**src/rtl/d_phy_pkg.sv**
```systemverilog
// Shared D-PHY definitions: HS FSM state encodings, LP line-state constants, default sync byte.
// Used by both d_phy_receiver and d_phy_driver.
package d_phy_pkg;

  localparam logic [2:0] ST_STOP      = 3'd0;
  localparam logic [2:0] ST_HS_RQST   = 3'd1;
  localparam logic [2:0] ST_BRIDGE    = 3'd2;
  localparam logic [2:0] ST_SYNC_HUNT = 3'd3;
  localparam logic [2:0] ST_DATA      = 3'd4;
  localparam logic [2:0] ST_WAIT_STOP = 3'd5;

  // Line states as {Dp,Dn}
  localparam logic [1:0] LP11 = 2'b11;
  localparam logic [1:0] LP01 = 2'b01;
  localparam logic [1:0] LP00 = 2'b00;
  localparam logic [1:0] LP10 = 2'b10;

  // HS leader pattern, LSB-first arrival order
  localparam logic [7:0] SYNC_BYTE_DEFAULT = 8'hB8;

endpackage

```
**src/rtl/d_phy_rx_deser.sv**
```systemverilog
// HS deserializer: right-shift register (new bit into MSB), bit counter, sync comparator.
// Optional sync-hunt timeout counter built only when D_PHY_RX_SYNC_TIMEOUT_EN is defined.
module d_phy_rx_deser
  import d_phy_pkg::*;
#(
  parameter logic [7:0] SYNC_BYTE    = SYNC_BYTE_DEFAULT,
  parameter int         SYNC_TIMEOUT = 32
) (
  input  logic       clk_i,
  input  logic       rst_ni,
  input  logic       load_i,
  input  logic       shift_i,
  input  logic       hunt_i,
  input  logic       bit_i,
  output logic [7:0] shift_next_o,
  output logic       sync_match_o,
  output logic       byte_done_o,
  output logic       hunt_timeout_o
);

  if (SYNC_TIMEOUT < 8) begin : g_timeout_chk
    $error("SYNC_TIMEOUT must cover at least one full sync byte");
  end

  logic [7:0] shift_q, shift_d;
  logic [2:0] bitcnt_q, bitcnt_d;

  // Loading clears the register and enters the first HS bit in the same edge
  assign shift_next_o = load_i ? {bit_i, 7'd0} : {bit_i, shift_q[7:1]};
  assign sync_match_o = hunt_i && (shift_next_o == SYNC_BYTE);
  assign byte_done_o  = (bitcnt_q == 3'd7);

  always_comb begin
    shift_d  = shift_q;
    bitcnt_d = bitcnt_q;
    if (load_i) begin
      shift_d  = shift_next_o;
      bitcnt_d = 3'd0;
    end else if (shift_i) begin
      shift_d  = shift_next_o;
      bitcnt_d = sync_match_o ? 3'd0 : bitcnt_q + 3'd1;
    end
  end

  always_ff @(posedge clk_i) begin
    if (!rst_ni) begin
      shift_q  <= 8'd0;
      bitcnt_q <= 3'd0;
    end else begin
      shift_q  <= shift_d;
      bitcnt_q <= bitcnt_d;
    end
  end

`ifdef D_PHY_RX_SYNC_TIMEOUT_EN
  localparam int HUNT_W = $clog2(SYNC_TIMEOUT + 1);

  logic [HUNT_W-1:0] hunt_cnt_q, hunt_cnt_d;

  // Counter holds the number of HS bits seen since bridge exit, entry bit included
  always_comb begin
    hunt_cnt_d = hunt_cnt_q;
    if (load_i) begin
      hunt_cnt_d = HUNT_W'(1);
    end else if (shift_i && hunt_i) begin
      hunt_cnt_d = hunt_cnt_q + HUNT_W'(1);
    end
  end

  always_ff @(posedge clk_i) begin
    if (!rst_ni) begin
      hunt_cnt_q <= '0;
    end else begin
      hunt_cnt_q <= hunt_cnt_d;
    end
  end

  assign hunt_timeout_o = hunt_i && shift_i && (hunt_cnt_q == HUNT_W'(SYNC_TIMEOUT - 1));
`else
  assign hunt_timeout_o = 1'b0;
`endif

endmodule

```
**src/rtl/d_phy_receiver.sv**
```systemverilog
// D-PHY data-lane receiver: LP entry FSM, HS sync hunt and byte delivery.
// Optional sync-hunt timeout enabled by defining D_PHY_RX_SYNC_TIMEOUT_EN.
module d_phy_receiver
  import d_phy_pkg::*;
#(
  parameter logic [7:0] SYNC_BYTE    = SYNC_BYTE_DEFAULT,
  parameter int         SYNC_TIMEOUT = 32
) (
  input  logic       RX_DDR_clk,
  input  logic       RX_rst,
  input  logic       Dp,
  input  logic       Dn,
  output logic [7:0] RX_BYTE_HS,
  output logic       RX_VALID,
  output logic       RX_ACTIVE,
  output logic       RX_SYNC_ERR,
  output logic [2:0] D_PHY_RX_HS_STATE,
  output logic [1:0] D_PHY_RX_LP_STATE
);

  logic [1:0] lp;
  logic [2:0] state_q, state_d;
  logic [7:0] byte_q, byte_d;
  logic       valid_q, valid_d;
  logic       active_q, active_d;
  logic       err_q, err_d;
  logic [1:0] lp_q;

  logic       load, shift, hunt;
  logic [7:0] shift_next;
  logic       sync_match, byte_done, hunt_timeout;

  assign lp   = {Dp, Dn};
  assign hunt = (state_q == ST_SYNC_HUNT);

  d_phy_rx_deser #(
    .SYNC_BYTE    (SYNC_BYTE),
    .SYNC_TIMEOUT (SYNC_TIMEOUT)
  ) u_deser (
    .clk_i          (RX_DDR_clk),
    .rst_ni         (RX_rst),
    .load_i         (load),
    .shift_i        (shift),
    .hunt_i         (hunt),
    .bit_i          (Dp),
    .shift_next_o   (shift_next),
    .sync_match_o   (sync_match),
    .byte_done_o    (byte_done),
    .hunt_timeout_o (hunt_timeout)
  );

  always_comb begin
    state_d  = state_q;
    byte_d   = byte_q;
    valid_d  = 1'b0;
    active_d = active_q;
    err_d    = 1'b0;
    load     = 1'b0;
    shift    = 1'b0;
    case (state_q)
      ST_STOP: begin
        case (lp)
          LP01:    state_d = ST_HS_RQST;
          LP11:    state_d = ST_STOP;
          default: begin state_d = ST_WAIT_STOP; err_d = 1'b1; end
        endcase
      end
      ST_HS_RQST: begin
        case (lp)
          LP01:    state_d = ST_HS_RQST;
          LP00:    state_d = ST_BRIDGE;
          LP11:    state_d = ST_STOP;
          LP10:    begin state_d = ST_WAIT_STOP; err_d = 1'b1; end
          default: state_d = ST_STOP;
        endcase
      end
      ST_BRIDGE: begin
        case (lp)
          LP00:    state_d = ST_BRIDGE;
          LP11:    state_d = ST_STOP;
          default: begin state_d = ST_SYNC_HUNT; load = 1'b1; end
        endcase
      end
      ST_SYNC_HUNT: begin
        case (lp)
          LP11:    state_d = ST_STOP;
          LP00:    begin state_d = ST_WAIT_STOP; err_d = 1'b1; end
          default: begin
            shift = 1'b1;
            if (sync_match) begin
              state_d  = ST_DATA;
              active_d = 1'b1;
            end else if (hunt_timeout) begin
              state_d = ST_WAIT_STOP;
              err_d   = 1'b1;
            end
          end
        endcase
      end
      ST_DATA: begin
        // Leaving DATA on an LP state discards any partial byte
        case (lp)
          LP11:    begin state_d = ST_STOP; active_d = 1'b0; end
          LP00:    begin state_d = ST_WAIT_STOP; active_d = 1'b0; err_d = 1'b1; end
          default: begin
            shift = 1'b1;
            if (byte_done) begin
              byte_d  = shift_next;
              valid_d = 1'b1;
            end
          end
        endcase
      end
      ST_WAIT_STOP: begin
        if (lp == LP11) state_d = ST_STOP;
      end
      default: begin
        state_d  = ST_STOP;
        active_d = 1'b0;
      end
    endcase
  end

  always_ff @(posedge RX_DDR_clk) begin
    if (!RX_rst) begin
      state_q  <= ST_STOP;
      byte_q   <= 8'h00;
      valid_q  <= 1'b0;
      active_q <= 1'b0;
      err_q    <= 1'b0;
      lp_q     <= LP11;
    end else begin
      state_q  <= state_d;
      byte_q   <= byte_d;
      valid_q  <= valid_d;
      active_q <= active_d;
      err_q    <= err_d;
      lp_q     <= lp;
    end
  end

  assign RX_BYTE_HS        = byte_q;
  assign RX_VALID          = valid_q;
  assign RX_ACTIVE         = active_q;
  assign RX_SYNC_ERR       = err_q;
  assign D_PHY_RX_HS_STATE = state_q;
  assign D_PHY_RX_LP_STATE = lp_q;

endmodule

```
**config.mk**
```make
export PLATFORM = ihp-sg13g2
export DESIGN_NAME = d_phy_receiver
export DESIGN_NICKNAME = d
export VERILOG_FILES = /design/src/rtl/d_phy_pkg.sv /design/src/rtl/d_phy_rx_deser.sv /design/src/rtl/d_phy_receiver.sv
export SDC_FILE = /design/constraint.sdc
export NUM_CORES = 1
export LEC_CHECK = 0
export ABC_AREA = 1
export BUFFER_PORTS_ARGS = -buffer_cell sg13g2_buf_2
export CAP_MARGIN = 20
export CORE_MARGIN = 25
export CORE_UTILIZATION = 45
export CTS_CLUSTER_SIZE = 8
export DETAILED_ROUTE_END_ITERATION = 12
export PLACE_DENSITY = 0.71
export SLEW_MARGIN = 40
export SYNTH_ARGS = -nofsm -noshare
export SYNTH_HDL_FRONTEND = slang
export SYNTH_SLANG_ARGS = --single-unit
```
**constraint.sdc**
```tcl
create_clock -name RX_DDR_clk -period 1.5 [get_ports RX_DDR_clk]
set_input_delay 0.075 -clock RX_DDR_clk [delete_from_list [all_inputs] [get_ports RX_DDR_clk]]
set_output_delay 0.075 -clock RX_DDR_clk [all_outputs]
set_load 0.1 [all_outputs]
```
==> results of run 1 <==
## kinds of logic (layout without fill, tap and decap cells)
group	Yosys count	count (layout)	share of synthesized area, %
buffers and inverters	26	56	8.13
DFF	26	26	52.8
other	1	26	0.301
AOI/OAI and AO/OA	43	43	16.6
xor gates and xnor gates	2	2	1.20
and+or+nand+nor	60	60	21.0
## layout make-up
| type | instances | area, um^2 | area share (%) |
|---|---|---|---|
| Sequential cell | 26 | 1270 | 44.6 |
| Clock inverter | 2 | 10.9 | 0.381 |
| Clock buffer | 5 | 72.6 | 2.54 |
| Inverter | 23 | 151 | 5.28 |
| Tie cell | 26 | 189 | 6.61 |
| Multi-Input combinational cell | 105 | 934 | 32.7 |
| Timing Repair Buffer | 26 | 223 | 7.82 |
## per-stage QoR
step	setup WS, ns	hold slack (ns)	total power [uW]	cell area [um^2]
after floorplan	0.0419	0.172	1190	2590
after global placement	0.196	0.278	1240	2770
after detailed placement	0.205	0.281	1240	2770
after CTS	0.188	0.0665	1520	2850
after global routing	0.0264	0.0688	1570	2850
final	0.132	0.0724	1520	2850
## where the power goes
part / total (uW) / internal [uW] / switching, uW
sequential: 1010 / 984 / 21.4
combinational: 227 / 60.6 / 167
clock: 287 / 128 / 159
total: 1520 / 1170 / 347
## sequential cells by signal, summed over array words and instances, names as in the netlist
name               cells
D_PHY_RX_LP_STATE      2
D_PHY_RX_HS_STATE      3
RX_ACTIVE              1
RX_VALID               1
u_deser.shift_q        7
RX_SYNC_ERR            1
RX_BYTE_HS             8
u_deser.bitcnt_q       3
## synth_stat cells (all sizes together)
library cell | number | area (um^2)
a21oi | 20 | 187
nor2b | 4 | 36.3
buf | 3 | 45.4
and2 | 1 | 9.07
nand3 | 7 | 63.5
tiehi | 1 | 7.26
nand3b | 2 | 25.4
nand2 | 22 | 171
a22oi | 2 | 21.7
nand2b | 3 | 27.2
inv | 23 | 151
nor2 | 15 | 112
dfrbpq | 26 | 1270
nor3 | 6 | 61.7
xnor2 | 2 | 29.0
o21ai | 21 | 191
## per-layer routing
layer	vias to the layer above	global-route usage [%]	wire length, um
Metal4	0	0.0891	78
Metal1	618	-	-
Metal5	-	0	0
Metal3	19	5.64	1700
Metal2	484	10.7	2470
## how the worst min path moves through the flow
stage / from / to / slack [ns]
floorplan: Dn / D_PHY_RX_LP_STATE[0] / 0.17
global placement: Dn / D_PHY_RX_LP_STATE[0] / 0.28
detailed placement: Dn / D_PHY_RX_LP_STATE[0] / 0.28
CTS: Dn / D_PHY_RX_LP_STATE[0] / 0.07
global route: RX_rst / u_deser.shift_q[4] / 0.07
finish: Dn / D_PHY_RX_LP_STATE[0] / 0.07
==> results.md, run 1 <==
- Minimum clock period after layout: 1.37 ns
- Crit-path cells: inv_4 -> nand3_1 -> inv_2 -> nand2_2 -> nor3_2 -> buf_1 -> o21ai_1 -> a21oi_1
- I/O Pins: 20
- Mapped Cells: 158
- R2R setup slack: 0.13 ns
- Post-Route Utilization: 57.9%
- CP endpoint kind: flop
- Die height: around 120 um
- Final setup viols: 0
- Die area: roughly 0.015 mm^2
- CP endpoint: RX_BYTE_HS[5]
- Gpl congestion: slightly below 0.5
- CTS Sinks: 26
- Tap Cells: 0
- Most frequent cells in the layout: dfrbpq_1, tiehi, o21ai_1
- P&R area growth vs syn: 18.4%
- Max frequency: approximately 730 MHz
- Total CTS buffers: 5
- Pin count of the biggest net entering global routing: 9
- Core Rows: 18
- CP max-delay cell: dfrbpq_1
- Remaining antenna violation count: 0
- FF+latch count, synth: 26
- Clock skew: 0.00604 ns
- H-tree Lvls: 2
- RSZ-0062 raised after global routing: no
- WL/cell: 19.9 um
- Drt via density: 5.26
- Initial Util: 48.9%
- Post-CTS sizing: 0
- Initial antenna violation count: 0
- Worst-case clock buffer depth: 2
- Syn Std Cell Area: 0.00241 mm^2
- Synth Warn #: 1
- R2R depth: 8
- CP delay by family, top: simple AND/OR/NAND/NOR gates
- Max-fanout violation count: 0
- CTS Root Cell: buf_4
- DRC viols: 0
- Final WL: 4250 um
- Final Max Tran Viols: 0
- Clk pin slew, worst setup/hold paths: 0.05 ns
- Worst r2r src: D_PHY_RX_HS_STATE[0]
- Mean Syn Cell Area: 15.3 um^2
- Layout Nets: around 220
- Congestion Overflow GR: 0
- IO Port Bufs: 19
- Vias post-DR: around 1.1k
- First-pass DRT Iterations: 4
- Core area: 0.00493 mm^2
- CP Buf/Inv Count: 3
- Slew HR: 90.1%
- Ant diodes: 0
- First-pass GRT wire length: roughly 7000 um
- Placed Cells: 206
- Peak VDD IR: 19,700 uV
- CP startpoint: D_PHY_RX_HS_STATE[0]
- Clock insertion delay at the later pin of the skew report: 0.20 ns
- GR Util All Layers: 3.96%
- Pwr Density: 532 mW/mm^2
- Hold Crit Class: in2reg
- Hold buffers post-CTS: 0
- CTS tree: built
- Vias in the first global route: 1,140
- Max FO, Critical Path: 8
- Post-synthesis sequential area ratio: a little over half
- Crit path depth: 8
- Hold depth: 2
- Status: finished, final reports clean
- Arrival @ worst endpoint: between 1 and 1.5 ns
- Final hold vios: 0
- Worst-Margin Slew: 0.248 ns
- Setup Fix Bufs, Post-CTS: 0
- Leak Pwr: 0.142 uW
- Fraction of layout cells with a size suffix above 1: between 15 and 20%
- Yosys cell types: 24
- Initial DRC Count: 90
- DIE WIDTH: 123 um
- CP max stage delay: 0.27 ns
- WP data required: 1.58 ns
- Non-filler cells, final: 213
- Critical path type: reg2reg
- Setup TNS: 0 ns
- Fillers: 271
- R2R Path End: RX_BYTE_HS[5]
- Final worst-path cycle share: 91.2%
- Startpoint types: flop
- Hpwl dp: 3340 um
- Max_cap viols: 0
No activity file was read; power rests on OpenSTA's default activity.
==> run 2: changes to the inputs <==
--- a/config.mk
+++ b/config.mk
@@ -12,8 +12,10 @@
 export CORE_UTILIZATION = 45
 export CTS_CLUSTER_SIZE = 8
 export DETAILED_ROUTE_END_ITERATION = 12
+export MAX_ROUTING_LAYER = Metal4
 export PLACE_DENSITY = 0.71
 export SLEW_MARGIN = 40
 export SYNTH_ARGS = -nofsm -noshare
 export SYNTH_HDL_FRONTEND = slang
+export SYNTH_HIERARCHICAL = 1
 export SYNTH_SLANG_ARGS = --single-unit
==> results.md, run 2 <==
- Status: finished, final reports clean
- Core area: approximately 0.0054 mm^2
- Post-synth top flop: dfrbpq_1
- Hold worst-path end: D_PHY_RX_LP_STATE[0]
- Main combinational cell family by area after synthesis: simple AND/OR/NAND/NOR gates
- Die height: 127 um
- Placed cell areas: 0.00302 mm^2
- Worst-Margin Slew: roughly 0.22 ns
- Slew HR: about 90%
- Tap Cells: 0
- Final WL: 4340 um
- Setup Fix Bufs, Post-CTS: 0
- DRC viols: 0
- Startpoint types: flop
- Leak Pwr: 0.153 uW
- Vias post-DR: about 1.2k
- Xor/xnor cell area share of the yosys netlist: 1.10%
- Layout Nets: between 200 and 250
- Hold Crit Class: in2reg
- Synth Warn #: 4
- CP endpoint kind: flop
- Final setup viols: 0
- Clock insertion delay at the later pin of the skew report: 0.20 ns
- CTS Sinks: 26
- Final hold vios: 0
- Top cells by area, synth: dfrbpq_1, nor2_1, nor3_2
- Initial DRC Count: 78
- CP delay by family, top: simple AND/OR/NAND/NOR gates
- Congestion Overflow GR: 0
- Clk pin slew, worst setup/hold paths: 0.06 ns
- Min-delay src: RX_rst
- CP max-delay cell: dfrbpq_2
- Die area: about 0.016 mm^2
- Hpwl dp: 3450 um
- Vias in the first global route: about 1.3k
- Peak VDD IR: 4120 uV
- WP data required: 1.59 ns
- GR Util All Layers: 5.49%
- Post-CTS sizing: 0
- Mean Syn Cell Area: 14.1 um^2
- Multiplexer share of the synthesized area: 0%
- Max FO, Critical Path: 6
- Compound-Gate Fraction of Synth Area: 7.95%
- Arrival @ worst endpoint: 1.41 ns
- Post-synth top cells: nor2_1, dfrbpq_1, inv_1, nand2_1, a21oi_1
- WL/cell: 17.8 um
- CP dominant cell by count: nor2_1
- Syn Std Cell Area: approximately 0.0026 mm^2
- Post-synthesis sequential area ratio: around 48%
- Final Max Tran Viols: 0
- Core Rows: 19
- Crit-path cells: inv_4 -> nor2_1 -> nand3_1 -> inv_1 -> nor2_2 -> nor2b_2 -> and2_1 -> nand2b_1 -> nor2_1 -> nor2_1 -> nor2b_1 -> nor2b_1
- Yosys top cell by area: dfrbpq_1
- First-pass DRT Iterations: 4
- Max_cap viols: 0
- Setup TNS: 0 ns
- P&R area growth vs syn: 17.8%
- Most frequent cell after synthesis: nor2_1
- Max-fanout violation count: 0
- Minimum clock period after layout: between 1 and 1.5 ns
- Yosys cell types: 26
- Most frequent cells in the layout: nor2_1, tiehi, dfrbpq_1
- Pwr Density: 487 mW/mm^2
- R2R Path End: D_PHY_RX_HS_STATE[0]
- Final worst-path cycle share: ~90%
- FF+latch count, synth: 26
- CP max stage delay: around 0.24 ns
- CP Buf/Inv Count: 2
- H-tree Lvls: 2
- Fin area: 0.00312 mm^2
- Critical path type: reg2reg
- Remaining antenna violation count: 0
- Mapped Cells: 188
- CTS tree: built
- R2R depth: 12
- Drt via density: 5.05
- Total CTS buffers: 5
- Gpl congestion: 0.606
- Initial Util: 48.6%
- Post-synth top area share: about half
- Commonest non-fill, non-tap cell in the layout: nor2_1
- Max FFs per register: 8
- DIE WIDTH: about 130 um
- Pin count of the biggest net entering global routing: 9
- Simple-gate share of the synthesized area: 34.9%
- Hold depth: 2
- Clock skew: 0.00936 ns
- IO Port Bufs: 19
- Initial antenna violation count: 0
- Hold buffers post-CTS: 0
- Max frequency: about 760 MHz
- Fillers: around 330
- R2R setup slack: 0.18 ns
- CTS Root Cell: buf_4
- RSZ-0062 raised after global routing: no
- I/O Pins: 20
- Worst r2r src: D_PHY_RX_HS_STATE[1]
- Ant diodes: 0
- Fraction of layout cells with a size suffix above 1: 19.8%
- First-pass GRT wire length: between 7000 and 8000 um
- Worst-case clock buffer depth: 2
## run 2: final cells by class
class,count,area [um^2],share of cell area [%]
Tie cell,27,196,6.29
Inverter,25,156,5.01
Sequential cell,26,1280,41.1
Multi-Input combinational cell,130,1160,37.3
Clock inverter,2,10.9,0.349
Clock buffer,6,79.8,2.56
Timing Repair Buffer,27,230,7.40
## run 2: worst max-delay path by stage
stage	start	endpoint	cells after the start
2_1_floorplan	D_PHY_RX_HS_STATE[1]	D_PHY_RX_HS_STATE[0]	12
3_3_place_gp	D_PHY_RX_HS_STATE[1]	D_PHY_RX_HS_STATE[0]	12
3_5_place_dp	D_PHY_RX_HS_STATE[1]	D_PHY_RX_HS_STATE[0]	12
4_1_cts	D_PHY_RX_HS_STATE[1]	D_PHY_RX_HS_STATE[0]	12
5_1_grt	D_PHY_RX_HS_STATE[1]	D_PHY_RX_HS_STATE[0]	12
6_report	D_PHY_RX_HS_STATE[1]	D_PHY_RX_HS_STATE[0]	12
## run 2: report_power, final
| group | total (uW) | internal, uW | switching, uW |
|---|---|---|---|
| clock | 292 | 135 | 157 |
| combinational | 221 | 61.3 | 160 |
| sequential | 1000 | 983 | 21.0 |
| total | 1520 | 1180 | 338 |
## run 2: stage by stage
| step | cells | worst slack, ns | util (%) | hold WS [ns] | power, uW |
|---|---|---|---|---|---|
| CTS | 243 | 0.171 | 57.2 | 0.0549 | 1520 |
| global placement | 235 | 0.232 | 55.5 | 0.268 | 1240 |
| detailed placement | 235 | 0.192 | 55.5 | 0.266 | 1240 |
| global route | 243 | 0.00817 | 57.2 | 0.0604 | 1580 |
| floorplan | 212 | 0.0754 | - | 0.144 | 1190 |
| finish | 243 | 0.178 | 57.2 | 0.0627 | 1520 |
## run 2: metal layers
metal   track usage (%)  routed length, um  up-vias  part of all wire, %
Metal1                -                  -      688                    -
Metal2             9.85               2420      530                   56
Metal3             6.36               1890        8                   44
Metal4                0                 31        0                 0.71
Metal5                -                  0        -                    0
## run 2: logic make-up after synthesis
family          after synthesis
xor+xnor                      2
compound gates               23
flops                        26
simple gates                105
buf+inv                      29
other cells                   3
==> run 3: changes to the inputs <==
==> constraint.sdc (replaced) <==
create_clock -name RX_DDR_clk -period 1.5 [get_ports RX_DDR_clk]
set_input_delay 0.375 -clock RX_DDR_clk [delete_from_list [all_inputs] [get_ports RX_DDR_clk]]
set_output_delay 0.375 -clock RX_DDR_clk [all_outputs]
set_load 0.1 [all_outputs]
==> results.md, run 3 (same netlist as run 2, synthesis figures left out) <==
- Crit-path cells: buf_2 -> nand2_1 -> inv_1 -> nor2_1 -> nand3_1 -> inv_1 -> nor2_2 -> nor2b_2 -> and2_1 -> nand2b_1 -> nor2_1 -> nor2_1 -> nor2b_1 -> nor2b_1
- Drt via density: around 4.9
- Arrival @ worst endpoint: 1.40 ns
- CTS Sinks: 26
- Net Sw Frac: 21.3%
- CP dominant cell by count: nor2_1
- Place WS: -0.0132 ns
- NetSw: 318 uW
- Wire length on Metal2: around 2200 um
- Final worst-path cycle share: 88.2%
- Gpl congestion: 0.609
- Metal4 Wirelength: 23 um
- CP max stage delay: 0.11 ns
- Internal: 1180 uW
- Vias post-DR: 1,212
- H-tree Lvls: 2
- Clock insertion delay at the later pin of the skew report: 0.19 ns
- RSZ-0062 raised after global routing: no
- Max_cap viols: 0
- GR Util All Layers: under 10%
- Max frequency: 756 MHz
- I/O Pins: 20
- Commonest non-fill, non-tap cell in the layout: nor2_1
- CTS Root Cell: buf_4
- Startpoint types: input pin
- Initial Util: approximately half
- Core Rows: 19
- First-pass DRT Iterations: 4
- WL/cell: 16.5 um
- Max FFs per register: 8
- Initial antenna violation count: 0
- Initial DRC Count: 50
- P&R area growth vs syn: 19.2%
- Fraction of layout cells with a size suffix above 1: 19.8%
- Setup Fix Bufs, Post-CTS: 0
- CP max-delay cell: nor2_1
- DR WL Metal3: 1840 um
- Clock Power Share: about 18%
- Sequential share of power: 67.3%
- Congestion Overflow GR: 0
- Layout Nets: 252
- CP delay by family, top: simple AND/OR/NAND/NOR gates
- CP endpoint kind: flop
- Die area: 0.0160 mm^2
- CTS tree: built
- Status: finished, final reports clean
- Vias in the first global route: 1,237
- Final Max Tran Viols: 0
- Total CTS buffers: 5
- Max FO, Critical Path: 3
- Pwr Density: 474 mW/mm^2
- CP Buf/Inv Count: 3
- Fillers: 330
- Post-CTS sizing: 0
- WP data required: 1.57 ns
- Combinational Power Share: between 10% and 20%
- Ant diodes: 0
- DR top layer: Metal4
- IO Port Bufs: 19
- First-pass GRT wire length: 6680 um
- Pin count of the biggest net entering global routing: 9
- Clk pin slew, worst setup/hold paths: 0.05 ns
- Tap Cells: 0
- Max-fanout violation count: 0
- Leak Pwr: 0.151 uW
- Final setup viols: 0
- Minimum clock period after layout: 1.32 ns
- Clock skew: around 0.0035 ns
- Hold Crit Class: reg2reg
- Multi-input gate area: 0.00116 mm^2
- Placed Cells: 241
- Most frequent cells in the layout: nor2_1, tiehi, dfrbpq_1
- Worst-Margin Slew: 0.217 ns
- Final WL: 4100 um
- Die height: 127 um
- Final hold vios: 0
- Hpwl dp: between 3000 and 4000 um
- Worst-case clock buffer depth: 2
- DRC viols: 0
- DIE WIDTH: 127 um
- Remaining antenna violation count: 0
- Core area: between 0.005 and 0.006 mm^2
- Slew HR: between 90% and 100%
- Critical path type: in2reg
- Final WS setup: approximately 0.18 ns
- Sequential Area: 0.00128 mm^2
- Peak VDD IR: ~2900 uV
- Non-filler cells, final: 248
- Hold buffers post-CTS: 0
[run 3: changes by cell type in the layout (fill, tap and decap cells not counted)]
cell / delta
buf_2: +1
buf_1: +4
[run 3: cell type report]
| class | count | share of cell area (%) |
|---|---|---|
| flip-flops and latches | 26 | 40.6 |
| clock inverters | 2 | 0.345 |
| multi-input cells | 130 | 36.9 |
| clock buffers | 5 | 2.30 |
| tie cells | 27 | 6.21 |
| inverters | 25 | 4.95 |
| repair buffers | 33 | 8.75 |
[run 3: tightest hold or removal path, stage by stage (launching register included)]
cell and delay (ns):
dfrbpq_1 0.18, a21oi_1 0.04, nor2_1 0.03
[run 3: worst paths after layout]
path	from	end	depth (start not counted)	slack (ns)
worst max-delay path	Dn	D_PHY_RX_HS_STATE[0]	14	0.18
worst min-delay path	RX_ACTIVE	RX_ACTIVE	2	0.29
worst max register to register	D_PHY_RX_HS_STATE[1]	D_PHY_RX_HS_STATE[0]	12	0.19
worst min register to register	RX_ACTIVE	RX_ACTIVE	2	0.29
[run 3: stage by stage]
step                setup TNS (ns)  utilization [%]  hold slack [ns]  power (uW)  instance area (um^2)
floorplan                        0                -            0.291        1190                  2830
global placement                 0             56.4            0.275        1240                  3070
detailed placement         -0.0132             56.4            0.281        1240                  3070
CTS                              0             57.9            0.296        1500                  3150
global route                     0             57.9            0.315        1550                  3150
finish                           0             57.9            0.290        1490                  3150
[run 3: per-layer routing]
layer   up-vias  global-route usage (%)
Metal5        -                       -
Metal4        0                       0
Metal3        6                    6.15
Metal2      508                    8.69
Metal1      698                       -
[run 3: power groups by stage]
stage                     clock, uW  sequential (uW)  combinational [uW]
final                           264             1010                 224
after global routing            299             1010                 246
after CTS                       275             1000                 224
after detailed placement          0             1020                 223
after global placement            0             1020                 223
after floorplan                   0             1080                 110
